==> src/rtl/mem_access_unit.sv <==
// Load/store unit between the MEM stage and a req/gnt/rvalid data bus.
// A per-byte-lane sub-module builds the store byte enables and the
// replicated write data. The top module holds the access FSM, the
// timeout counter, load extraction/extension and exception reporting.

module mem_access_lane #(
  parameter int LANE   = 0,
  parameter int DATA_W = 32,
  parameter int IW     = 2
) (
  input  logic [1:0]        i_size,
  input  logic [IW-1:0]     i_idx,
  input  logic [DATA_W-1:0] i_wdata,
  output logic              o_be,
  output logic [7:0]        o_wbyte
);
  logic [3:0]        w_bytes;
  int                w_src;
  logic [DATA_W-1:0] w_sh;

  // Lane enable window and the source byte of the replicated store data
  always_comb begin
    w_bytes = 4'd1 << i_size;
    o_be    = (LANE >= int'(i_idx)) && (LANE < int'(i_idx) + int'(w_bytes));
    w_src   = LANE & (int'(w_bytes) - 1);
    w_sh    = i_wdata >> (8 * w_src);
    o_wbyte = w_sh[7:0];
  end
endmodule

module mem_access_unit #(
  parameter int DATA_W  = 32,
  parameter int ADDR_W  = 32,
  parameter int TIMEOUT = 255
) (
  input  logic                clk,
  input  logic                reset_n,
  input  logic                acc_valid,
  input  logic                acc_we,
  input  logic [1:0]          acc_size,
  input  logic                acc_unsigned,
  input  logic [ADDR_W-1:0]   acc_addr,
  input  logic [DATA_W-1:0]   acc_wdata,
  input  logic                flush,
  output logic                stall,
  output logic                done,
  output logic [DATA_W-1:0]   rdata,
  output logic                exc_valid,
  output logic [4:0]          exc_code,
  output logic [ADDR_W-1:0]   badvaddr,
  output logic                bus_req,
  output logic                bus_we,
  output logic [ADDR_W-1:0]   bus_addr,
  output logic [DATA_W/8-1:0] bus_be,
  output logic [DATA_W-1:0]   bus_wdata,
  input  logic                bus_gnt,
  input  logic                bus_rvalid,
  input  logic [DATA_W-1:0]   bus_rdata
);
  localparam int NB = DATA_W / 8;
  localparam int IW = $clog2(NB);
  localparam int CW = 16;

  typedef enum logic [2:0] {S_IDLE, S_REQ, S_WAIT, S_RESP, S_DRAIN} state_t;

  state_t              r_state, w_next;
  logic [CW-1:0]       r_cnt;
  logic                r_we, r_uns;
  logic [1:0]          r_size;
  logic [ADDR_W-1:0]   r_addr;
  logic [DATA_W-1:0]   r_wdata, r_rdata;
  logic                r_exc_valid;
  logic [4:0]          r_exc_code;
  logic [ADDR_W-1:0]   r_badvaddr;

  logic                w_misal, w_tmo, w_accept, w_set_exc, w_cnt_clr, w_rd_ld;
  logic [4:0]          w_exc_code;
  logic [IW-1:0]       w_idx, w_idx_al;
  logic [3:0]          w_bytes;
  logic [DATA_W-1:0]   w_sh, w_mask, w_ext;
  logic                w_sgn;
  logic [NB-1:0]       w_be;
  logic [NB-1:0][7:0]  w_wlanes;

  assign w_idx = r_addr[IW-1:0];
  assign w_tmo = (r_cnt >= CW'(TIMEOUT - 1));

  // Alignment check on the incoming request; dword is illegal on a 32-bit bus
  always_comb begin
    w_misal = 1'b0;
    case (acc_size)
      2'd0:    w_misal = 1'b0;
      2'd1:    w_misal = acc_addr[0];
      2'd2:    w_misal = |acc_addr[1:0];
      default: w_misal = (DATA_W == 32) ? 1'b1 : |acc_addr[2:0];
    endcase
  end

  // Next state and per-cycle control; flush beats timeout, gnt/rvalid beat flush
  always_comb begin
    w_next     = r_state;
    w_accept   = 1'b0;
    w_set_exc  = 1'b0;
    w_exc_code = 5'd0;
    w_cnt_clr  = 1'b0;
    w_rd_ld    = 1'b0;
    case (r_state)
      S_IDLE: if (acc_valid && !flush) begin
        w_accept = 1'b1;
        if (w_misal) begin
          w_set_exc  = 1'b1;
          w_exc_code = acc_we ? 5'd5 : 5'd4;
        end else begin
          w_next    = S_REQ;
          w_cnt_clr = 1'b1;
        end
      end
      S_REQ: if (bus_gnt) begin
        w_cnt_clr = 1'b1;
        if (r_we) w_next = flush ? S_IDLE : S_RESP;
        else      w_next = flush ? S_DRAIN : S_WAIT;
      end else if (flush) begin
        w_next = S_IDLE;
      end else if (w_tmo) begin
        w_next     = S_IDLE;
        w_set_exc  = 1'b1;
        w_exc_code = 5'd7;
      end
      S_WAIT: if (bus_rvalid) begin
        w_next  = flush ? S_IDLE : S_RESP;
        w_rd_ld = !flush;
      end else if (flush) begin
        w_next = S_DRAIN;
      end else if (w_tmo) begin
        w_next     = S_IDLE;
        w_set_exc  = 1'b1;
        w_exc_code = 5'd7;
      end
      S_RESP:  w_next = S_IDLE;
      S_DRAIN: if (bus_rvalid || w_tmo) w_next = S_IDLE;
      default: w_next = S_IDLE;
    endcase
  end

  // Pick the addressed slot from the read beat and extend it to DATA_W
  always_comb begin
    w_bytes  = 4'd1 << r_size;
    w_idx_al = w_idx & ~IW'(w_bytes - 4'd1);
    w_sh     = bus_rdata >> {w_idx_al, 3'b000};
    w_mask   = '0;
    for (int i = 0; i < DATA_W; i++) w_mask[i] = (i < 8 * int'(w_bytes));
    w_sgn    = |(w_sh & w_mask & ~(w_mask >> 1));
    w_ext    = (w_sh & w_mask) | ((!r_uns && w_sgn) ? ~w_mask : '0);
  end

  // State, counter, latched access and result registers
  always_ff @(posedge clk) begin
    if (!reset_n) begin
      r_state     <= S_IDLE;
      r_cnt       <= '0;
      r_we        <= 1'b0;
      r_uns       <= 1'b0;
      r_size      <= 2'd0;
      r_addr      <= '0;
      r_wdata     <= '0;
      r_rdata     <= '0;
      r_exc_valid <= 1'b0;
      r_exc_code  <= 5'd0;
      r_badvaddr  <= '0;
    end else begin
      r_state     <= w_next;
      r_exc_valid <= w_set_exc;
      if (w_cnt_clr)                                  r_cnt <= '0;
      else if (r_state != S_IDLE && r_state != S_RESP) r_cnt <= r_cnt + 1'b1;
      if (w_accept) begin
        r_we    <= acc_we;
        r_uns   <= acc_unsigned;
        r_size  <= acc_size;
        r_addr  <= acc_addr;
        r_wdata <= acc_wdata;
      end
      if (w_rd_ld) r_rdata <= w_ext;
      if (w_set_exc) begin
        r_exc_code <= w_exc_code;
        r_badvaddr <= (r_state == S_IDLE) ? acc_addr : r_addr;
      end
    end
  end

  for (genvar g = 0; g < NB; g++) begin : g_lane
    mem_access_lane #(.LANE(g), .DATA_W(DATA_W), .IW(IW)) u_lane (
      .i_size  (r_size),
      .i_idx   (w_idx),
      .i_wdata (r_wdata),
      .o_be    (w_be[g]),
      .o_wbyte (w_wlanes[g])
    );
  end

  assign stall     = (r_state != S_IDLE) | (acc_valid & ~flush);
  assign done      = (r_state == S_RESP) & ~flush;
  assign rdata     = r_rdata;
  assign exc_valid = r_exc_valid;
  assign exc_code  = r_exc_code;
  assign badvaddr  = r_badvaddr;
  assign bus_req   = (r_state == S_REQ);
  assign bus_we    = bus_req & r_we;
  assign bus_addr  = bus_req ? {r_addr[ADDR_W-1:IW], {IW{1'b0}}} : '0;
  assign bus_be    = bus_req ? w_be : '0;
  assign bus_wdata = bus_req ? w_wlanes : '0;
endmodule

==> config.mk <==
export PLATFORM = asap7
export DESIGN_NAME = mem_access_unit
export DESIGN_NICKNAME = d
export VERILOG_FILES = /design/src/rtl/mem_access_unit.sv
export SDC_FILE = /design/constraint.sdc
export NUM_CORES = 1
export LEC_CHECK = 0
export ABC_AREA = 1
export BUFFER_PORTS_ARGS = -buffer_cell BUFx2_ASAP7_75t_R
export CORE_ASPECT_RATIO = 1.4
export CORE_UTILIZATION = 30
export CORNER = WC
export DETAILED_ROUTE_END_ITERATION = 6
export GPL_ROUTABILITY_DRIVEN = 0
export SYNTH_ARGS = -nofsm -noshare
export SYNTH_HDL_FRONTEND = slang
export SYNTH_SLANG_ARGS = --single-unit
export TNS_END_PERCENT = 50
==> constraint.sdc <==
# times in ps, capacitances in fF
create_clock -name clk -period 670 [get_ports clk]
set_input_delay 33.5 -clock clk [delete_from_list [all_inputs] [get_ports clk]]
set_output_delay 33.5 -clock clk [all_outputs]
set_load 2 [all_outputs]
Word-level counts from Yosys, hierarchy flattened:

Index checks and enable logic that the tools add are counted.

* flip-flop bits (word level): 157
* input port bits: 106

* add/sub/neg operators: 4
* order comparisons: 40
* eq/ne operators: 10
* shifts and indexed selects: 5
* multiplexer cells: 41
* bitwise gates (word level): 13
* reduce and logical (&&, ||, !) cells: 16

Operators by type and width (number)
* $mux W32: 4
* $lt A5 B7 Y1 const A: 16
* $and A32 B32 Y32: 2
* $shr A32 B5 Y8: 2
* $lt A4 B7 Y1 const A: 8
* $mux W3: 15
* $lt A1 B32 Y1 const A: 1
* $not A31 Y32: 1
* $not A32 Y32: 1
* $or A32 B32 Y32: 1
* $reduce_or A32 Y1: 1
* $shr A32 B4 Y8: 1
* $shr A32 B5 Y32: 1
* $lt A3 B7 Y1 const A: 4
* $add A16 B1 Y16 const B: 1
* $ge A16 B8 Y1 const B: 1
* $pmux W5 S3: 1
* $lt A1 B7 Y1 const A: 2
* $lt A2 B7 Y1 const A: 2
* $mux W1: 14
* $pmux W3 S4: 1
* $lt A2 B5 Y1 const A: 2
* $eq A3 B2 Y1 const B: 2
* $logic_and A1 B1 Y1: 6
* other kinds (29): 39

Logic depth before layout (Yosys ltp):

Gate-level depths: netlist of the first run.

* depth in word-level cells: 11
* gate-level depth with buffers: 11

By module:

From an unflattened synthesis of the first run, not the netlist that was laid out.

* cell total of the unflattened synthesis: 1259
* area, all modules: 142.053 um2

Modules (own cells, without submodules)
* mem_access_unit: instances 1, cells an instance 1150, area an instance 130.987 um2, sequential area each 45.198 um2
* mem_access_lane at g_lane[3].u_lane: instances 1, cells an instance 38, area an instance 4.039 um2, sequential area each 0.000 um2
* mem_access_lane at g_lane[1].u_lane: instances 1, cells an instance 32, area an instance 3.295 um2, sequential area each 0.000 um2
* mem_access_lane at g_lane[2].u_lane: instances 1, cells an instance 30, area an instance 3.003 um2, sequential area each 0.000 um2
* mem_access_lane at g_lane[0].u_lane: instances 1, cells an instance 9, area an instance 0.729 um2, sequential area each 0.000 um2

Worst setup path after synthesis of the first run:

No wires, ideal clock.

* path kind: reg-to-reg
* start point: register r_addr[0]
* end point: register r_rdata[21], in the netlist rdata[21]
* arrival: 410.7 ps
* data required time: 640.0 ps
* setup slack: 229.3 ps
* cell stages (with the launch flop): 10
* buffers on the path: 1
* path through: DFFHQNx1 INVx2 NAND3x1 NOR2x1 OAI21x1 NAND3x1 AOI21x1 NAND2x2 BUFx12f AOI21x1

* word-level cells in the longest chain between the ends: 8

Ends and longest elaborated chain
* from (decl): RTL line 70 `logic [ADDR_W-1:0] r_addr;`
* from (signal assigned): RTL line 179 `r_addr <= acc_addr;`
* $and A2 B2 Y2 (*): RTL line 148 `w_idx_al = w_idx & ~IW'(w_bytes - 4'd1);`
* $shr A32 B5 Y32 (*): RTL line 149 `w_sh = bus_rdata >> {w_idx_al, 3'b000};`
* $and A32 B32 Y32 (*): RTL line 152, 153
* $and A32 B32 Y32: RTL line 152 `w_sgn = |(w_sh & w_mask & ~(w_mask >> 1));`
* $reduce_or A32 Y1: RTL line 152
* $logic_and A1 B1 Y1: RTL line 153 `w_ext = (w_sh & w_mask) | ((!r_uns && w_sgn) ? ~w_mask : '0);`
* $mux W32: RTL line 153
* $or A32 B32 Y32 (*): RTL line 153
* to (signal assigned): RTL line 182 `if (w_rd_ld) r_rdata <= w_ext;`
* to (decl): RTL line 71 `logic [DATA_W-1:0] r_wdata, r_rdata;`

Every way passes the cells marked *; elsewhere a longest branch is shown, timed or not.
A chain may end at the register's enable or synchronous reset.

Final worst setup path of the first run:

* start point: register r_size[1]
* end point: output port bus_wdata[25]

* word-level cells in the longest chain between the ends: 4

Ends and longest elaborated chain
* from (decl): RTL line 69 `logic [1:0] r_size;`
* from (signal assigned): RTL line 178 `r_size <= acc_size;`
* $shl A1 B2 Y4: RTL line 23 `w_bytes = 4'd1 << i_size;`
* $sub A2 B1 Y2
* $shr A32 B5 Y8: RTL line 26 `w_sh = i_wdata >> (8 * w_src);`
* $mux W32: RTL line 210 `assign bus_wdata = bus_req ? w_wlanes : '0;`
* to (decl): RTL line 55 `output logic [DATA_W-1:0] bus_wdata,`

Every way passes these cells.

==> results of run 1 <==
## kinds of logic after synthesis
family / after synthesis
other cells: 1
compound gates: 395
xor+xnor: 2
flops: 155
simple gates: 294
buf+inv: 250
## layer usage
layer  wire length [µm]  global-route usage, %  vias to the layer above
M4                  285                   2.79                      150
M6                    0                      0                        0
M2                 1360                   17.7                     5471
M3                 1680                   16.8                      521
M7                    0                      0                        -
M5                  153                   2.95                        0
M1                    -                      -                     4247
## worst register-to-register path: cells and delay by family, from the launching register on
family	cells	stage delay, ps
buffers and inverters	2	131
and+or+nand+nor	3	133
AOI/OAI and AO/OA	2	138
DFF	1	135
## report_power, final
part,internal [µW],switching [µW]
Sequential,233,8.53
Combinational,62.0,69.1
Clock,150,115
## worst min-delay path by stage
stage,start,to,slack (ps)
after floorplan,bus_rdata[18],rdata[18]$_SDFFE_PN0P_,47
after global placement,acc_wdata[18],r_wdata[18]$_SDFFE_PN0P_,77
after detailed placement,acc_wdata[25],r_wdata[25]$_SDFFE_PN0P_,77
after CTS,acc_addr[13],r_addr[13]$_SDFFE_PN0P_,0.6
after global routing,acc_addr[13],r_addr[13]$_SDFFE_PN0P_,0.5
final,acc_addr[13],r_addr[13]$_SDFFE_PN0P_,5
## sequential cells by signal, indices dropped and copies added (netlist names)
name and cells:
badvaddr 32, exc_code 3, exc_valid 1, r_addr 32, r_cnt 16, r_size 2
r_state 3, r_uns 1, r_wdata 32, r_we 1, rdata 32
## metrics by stage
stage | setup WS (ps) | hold WS (ps) | util, %
after global routing | 62.2 | 0.501 | 39.2
after CTS | 81.5 | 0.554 | 39.2
after global placement | 120 | 76.5 | 34.3
final | 84.0 | 5.48 | 39.2
after detailed placement | 113 | 76.6 | 34.3
after floorplan | 229 | 47.4 | -
## what timing repair did
| item | 4_1_cts | 5_1_grt |
|---|---|---|
| endpoints found under the hold margin | 127 | 0 |
| resized for setup | 0 | 0 |
| hold buffers | 166 | 0 |
## cell type report
cell class | count | area (µm²)
Clock buffer | 18 | 5.42
Sequential cell | 155 | 45.2
Multi-Input combinational cell | 691 | 68.3
Fill cell | 2146 | 258
Tie cell | 4 | 0.175
Timing Repair Buffer | 425 | 31.2
Clock inverter | 14 | 3.38
Inverter | 159 | 7.22
Tap cell | 180 | 5.25
## cells in the final DEF (no fill, tap or decap), drive strengths merged, types with 2 or more instances in the layout
cell,n
OR3,6
NAND2,48
OAI21,48
NOR2,108
DFFHQN,155
OA211,9
AND4,2
OA21,169
XOR2,2
NAND3,4
AOI21,72
BUF,443
AND2,60
OR2,2
AO21,94
CKINVDC,8
TIELO,4
AND3,62
INV,165
AOI211,2
==> out/results.ini, run 1 <==
[timing]
tightest_slew_ps=281
tns_ps=0
fmax_mhz=1710
fin_crit_sh_pct=87.5
period_minus_slack_ps=586
setup-violations-final=0
hold_violations=0
drv_slew=0
clock_skew_ps=10.9
timing.slew.headroom_pct=12.2
rsz0062_at_grt=false

[worst_setup_path]
endpoint=bus_wdata[25]
startpoint_type=register
cp_top_family=buffers and inverters
crit_top_cell=BUFx2
startpoint=r_size[1]$_SDFFE_PN0P_
r2r_end=r_addr[10]$_SDFFE_PN0P_
regToRegSetupSlack_ps=111
reg2regPathDepth=7
crit_cells=6
arrival_ps=553
critPathBufInv=2
crit_path_max_fanout=17
reg2reg_from=r_state[1]$_SDFFE_PN0P_
slowest_stage=DFFHQNx2
crit_path_max_incr_delay_ps=122
cp-end-kind=output port
cp_data_required_time_ps=637
setup.worst_path.class=reg2out
cp_cell_sequence=NAND2x2, BUFx2, NOR2x1, AO21x1, OA211x2, BUFx2

[clocking]
cts.path.max_buffers=2
postCtsSetupBuffers=0
clkLatencyLatePin_ps=118
cts_tree=done
clock_sinks=155
root_buffer=BUFx8
htreeDepth=4
cts_buffers=17
path_clk_slew_ps=24

[placement]
dp_hpwl_mm=2.53
portBuffers=243
dpl_cell_area_um2=145
dp_cells=1448

[routing]
dr.pass1.iters=4
wire_per_inst_um=2.11
vias_per_cell=6.31
drcViolationCount=0
drt-initial-drc-count=153
drt_wl_total_mm=3.48
drtAntennaViolNets=0
via_count=10400

[final_layout]
fin_nets=1559
final_cells=1646
drive_gt1_share_pct=49.2
design_area_um2=166
insertedDiodeCount=0
area_growth_pct=29.2

[yosys]
ys.flop_type=DFFHQNx1
synth_top_area_share_pct=35.1
ys_top_cells_by_count=OA21x2, DFFHQNx1, INVx1
synth-compound-area-share_pct=31.9
async_flop_share_pct=0
yosys.area_share.xor_xnor_pct=0.249
synth_area_leaders=DFFHQNx1, OA21x2, NOR2x1, AOI21x1, AO21x1
ys_ff_latch=155
yosysSeqAreaShare_pct=35.1
synth.most_common_cell=OA21x2
yosys.area.top_type=DFFHQNx1
synth_comb_area_leader=compound AO/OA/AOI/OAI gates
ys.warnings.count=1
avgSynthCellArea_um2=0.117
syn-cell-area_um2=129
synth-simple-area-share_pct=20.9
synthCells=1097
synthAdderAreaFrac_pct=0
netlist-cell-type-count=33

[global_route]
track_usage_pct=8.25
grt_first_pass_wirelength_mm=5.37
grt-ovfl-total=0
grt_max_degree=85
grt_pass1_vias=10300

[floorplan]
core-area_um2=424
pin_count=248
fp.dieH_um=26.5
start_util_pct=30.4
die_x_um=19.5
dieArea_um2=517
rows=90

[job]
max_cap_viol_count=0

[power]
peakVddDrop_uv=2240
power_density_nw_per_um2=3850
p_leak_uw=2.26
power_uw=640

[min_path]
hold_class=in2reg
holdPathStages=4

[run_status]
status=complete, no violations

No activity file was read; power rests on OpenSTA's default activity.
==> run 2, diff against run 1 <==
==> constraint.sdc (replaced) <==
# times in ps, capacitances in fF
create_clock -name clk -period 611 [get_ports clk]
set_input_delay 30.55 -clock clk [delete_from_list [all_inputs] [get_ports clk]]
set_output_delay 30.55 -clock clk [all_outputs]
set_load 2 [all_outputs]
==> run 2 against run 1 <==
Core utilization rose by 0.18 points. Clock skew increased by 1.4 ps. Non-clock buffer count rose by 9. Critical endpoint is now bus_wdata[31].
==> out/results.ini, run 2 (same netlist as run 1, synthesis figures left out) <==
[timing]
rsz0062_at_grt=false
period_minus_slack_ps=571
tightest_slew_ps=290
setup-violations-final=0
fmax_mhz=1750
drv_slew=0
tns_ps=0
timing.slew.headroom_pct=9.35
hold_violations=0
fin_crit_sh_pct=93.5
clock_skew_ps=12.3

[placement]
dp_cells=1451
dp_hpwl_mm=2.52
portBuffers=243

[routing]
drt-initial-drc-count=150
drt_wl_total_mm=3.49
vias_per_cell=6.36
m2_length_mm=1.38
dr_wl_m3_mm=1.68
drcViolationCount=0
drtAntennaViolNets=0
via_count=10500
dr.pass1.iters=4
wire_per_inst_um=2.11
m4_length_um=267

[worst_setup_path]
crit_path_max_fanout=17
startpoint_type=register
cp_data_required_time_ps=580
setup.worst_path.class=reg2out
cp-end-kind=output port
arrival_ps=541
regToRegSetupSlack_ps=66

[clocking]
cts_tree=done
clkLatencyLatePin_ps=117
cts_resized=0
cts_buffers=17
postCtsSetupBuffers=0
path_clk_slew_ps=21
root_buffer=BUFx8
cts.path.max_buffers=2
htreeDepth=4
clock_sinks=155
ctsHoldBuffers=166

[floorplan]
fp.dieH_um=26.5
dieArea_um2=517
rows=90
core-area_um2=424
start_util_pct=30.4
die_x_um=19.5
pin_count=248

[global_route]
track_usage_pct=8.16
grt-ovfl-total=0
grt_first_pass_wirelength_mm=5.33
grt_max_degree=85
grt_pass1_vias=10100

[final_layout]
area_growth_pct=29.8
insertedDiodeCount=0
fin_nets=1568
drive_gt1_share_pct=49.5
fin_util_pct=39.4
final_cells=1655
mostFrequentLayoutCells=BUFx2, OA21x2, DFFHQNx1, INVx1, NOR2x1
layout_commonest_cell=BUFx2

[min_path]
hold_class=in2reg

[run_status]
status=complete, no violations

[power]
p_leak_uw=2.30
power_density_nw_per_um2=4440
peakVddDrop_uv=2250

[job]
max_cap_viol_count=0

## run 2: cell count changes in the layout (fill, tap and decap cells not counted), sizes merged
cell and delta:
BUF +15, CKINVDC -5, INV -1
## run 2: critical path, cell delays in order (launching register included)
cell	delay, ps
DFFHQNx2	114
NAND2x2	55
BUFx2	89
NOR2x1	36
AO21x1	42
OA211x2	49
BUFx2	36
## run 2: metrics by stage
| stage | instance area, µm² | setup WS, ps | total power [µW] | hold slack (ps) |
|---|---|---|---|---|
| after floorplan | 129 | 170 | 380 | 44.5 |
| after global placement | 146 | 99.1 | 405 | 73.4 |
| after detailed placement | 146 | 93.6 | 405 | 73.6 |
| after CTS | 167 | 34.7 | 745 | 0.560 |
| after global routing | 167 | 17.2 | 761 | 0.419 |
| final | 167 | 39.8 | 740 | 4.35 |
## run 2: final timing paths
path                                                from  cells past startpoint                  endpoint
worst min register to register  exc_code[2]$_SDFFE_PN0P_                      1  exc_code[2]$_SDFFE_PN0P_
worst max-delay path              r_size[1]$_SDFFE_PN0P_                      6             bus_wdata[31]
worst max register to register   r_state[0]$_SDFFE_PN0P_                      8  badvaddr[9]$_SDFFE_PN0P_
worst min-delay path                        acc_addr[13]                      4   r_addr[13]$_SDFFE_PN0P_
## run 2: cell type report
cell class                 count  area (µm²)
fill                        2182         257
multi-input combinational    691        68.3
sequential                   155        45.2
timing repair buffer         434        31.9
clock buffer                  24        7.36
inverter                     159        7.22
tap                          180        5.25
clock inverter                 8        1.53
tie                            4       0.175
## run 2: power breakdown
part | total, µW | leakage [µW] | switching, µW | internal (µW)
Combinational | 147 | 1.71 | 76.1 | 69.0
Sequential | 266 | 0.411 | 9.12 | 256
Clock | 328 | 0.178 | 116 | 212
Total | 740 | 2.30 | 201 | 537
## run 2: per-layer routing
| metal | track usage [%] | vias to the layer above | share of wire [%] |
|---|---|---|---|
| M2 | 17.6 | 5622 | 40 |
| M7 | 0 | - | 0 |
| M4 | 2.79 | 130 | 7.7 |
| M6 | 0 | 0 | 0 |
| M3 | 16.5 | 512 | 48 |
| M5 | 2.80 | 0 | 4.4 |
| M1 | - | 4265 | - |
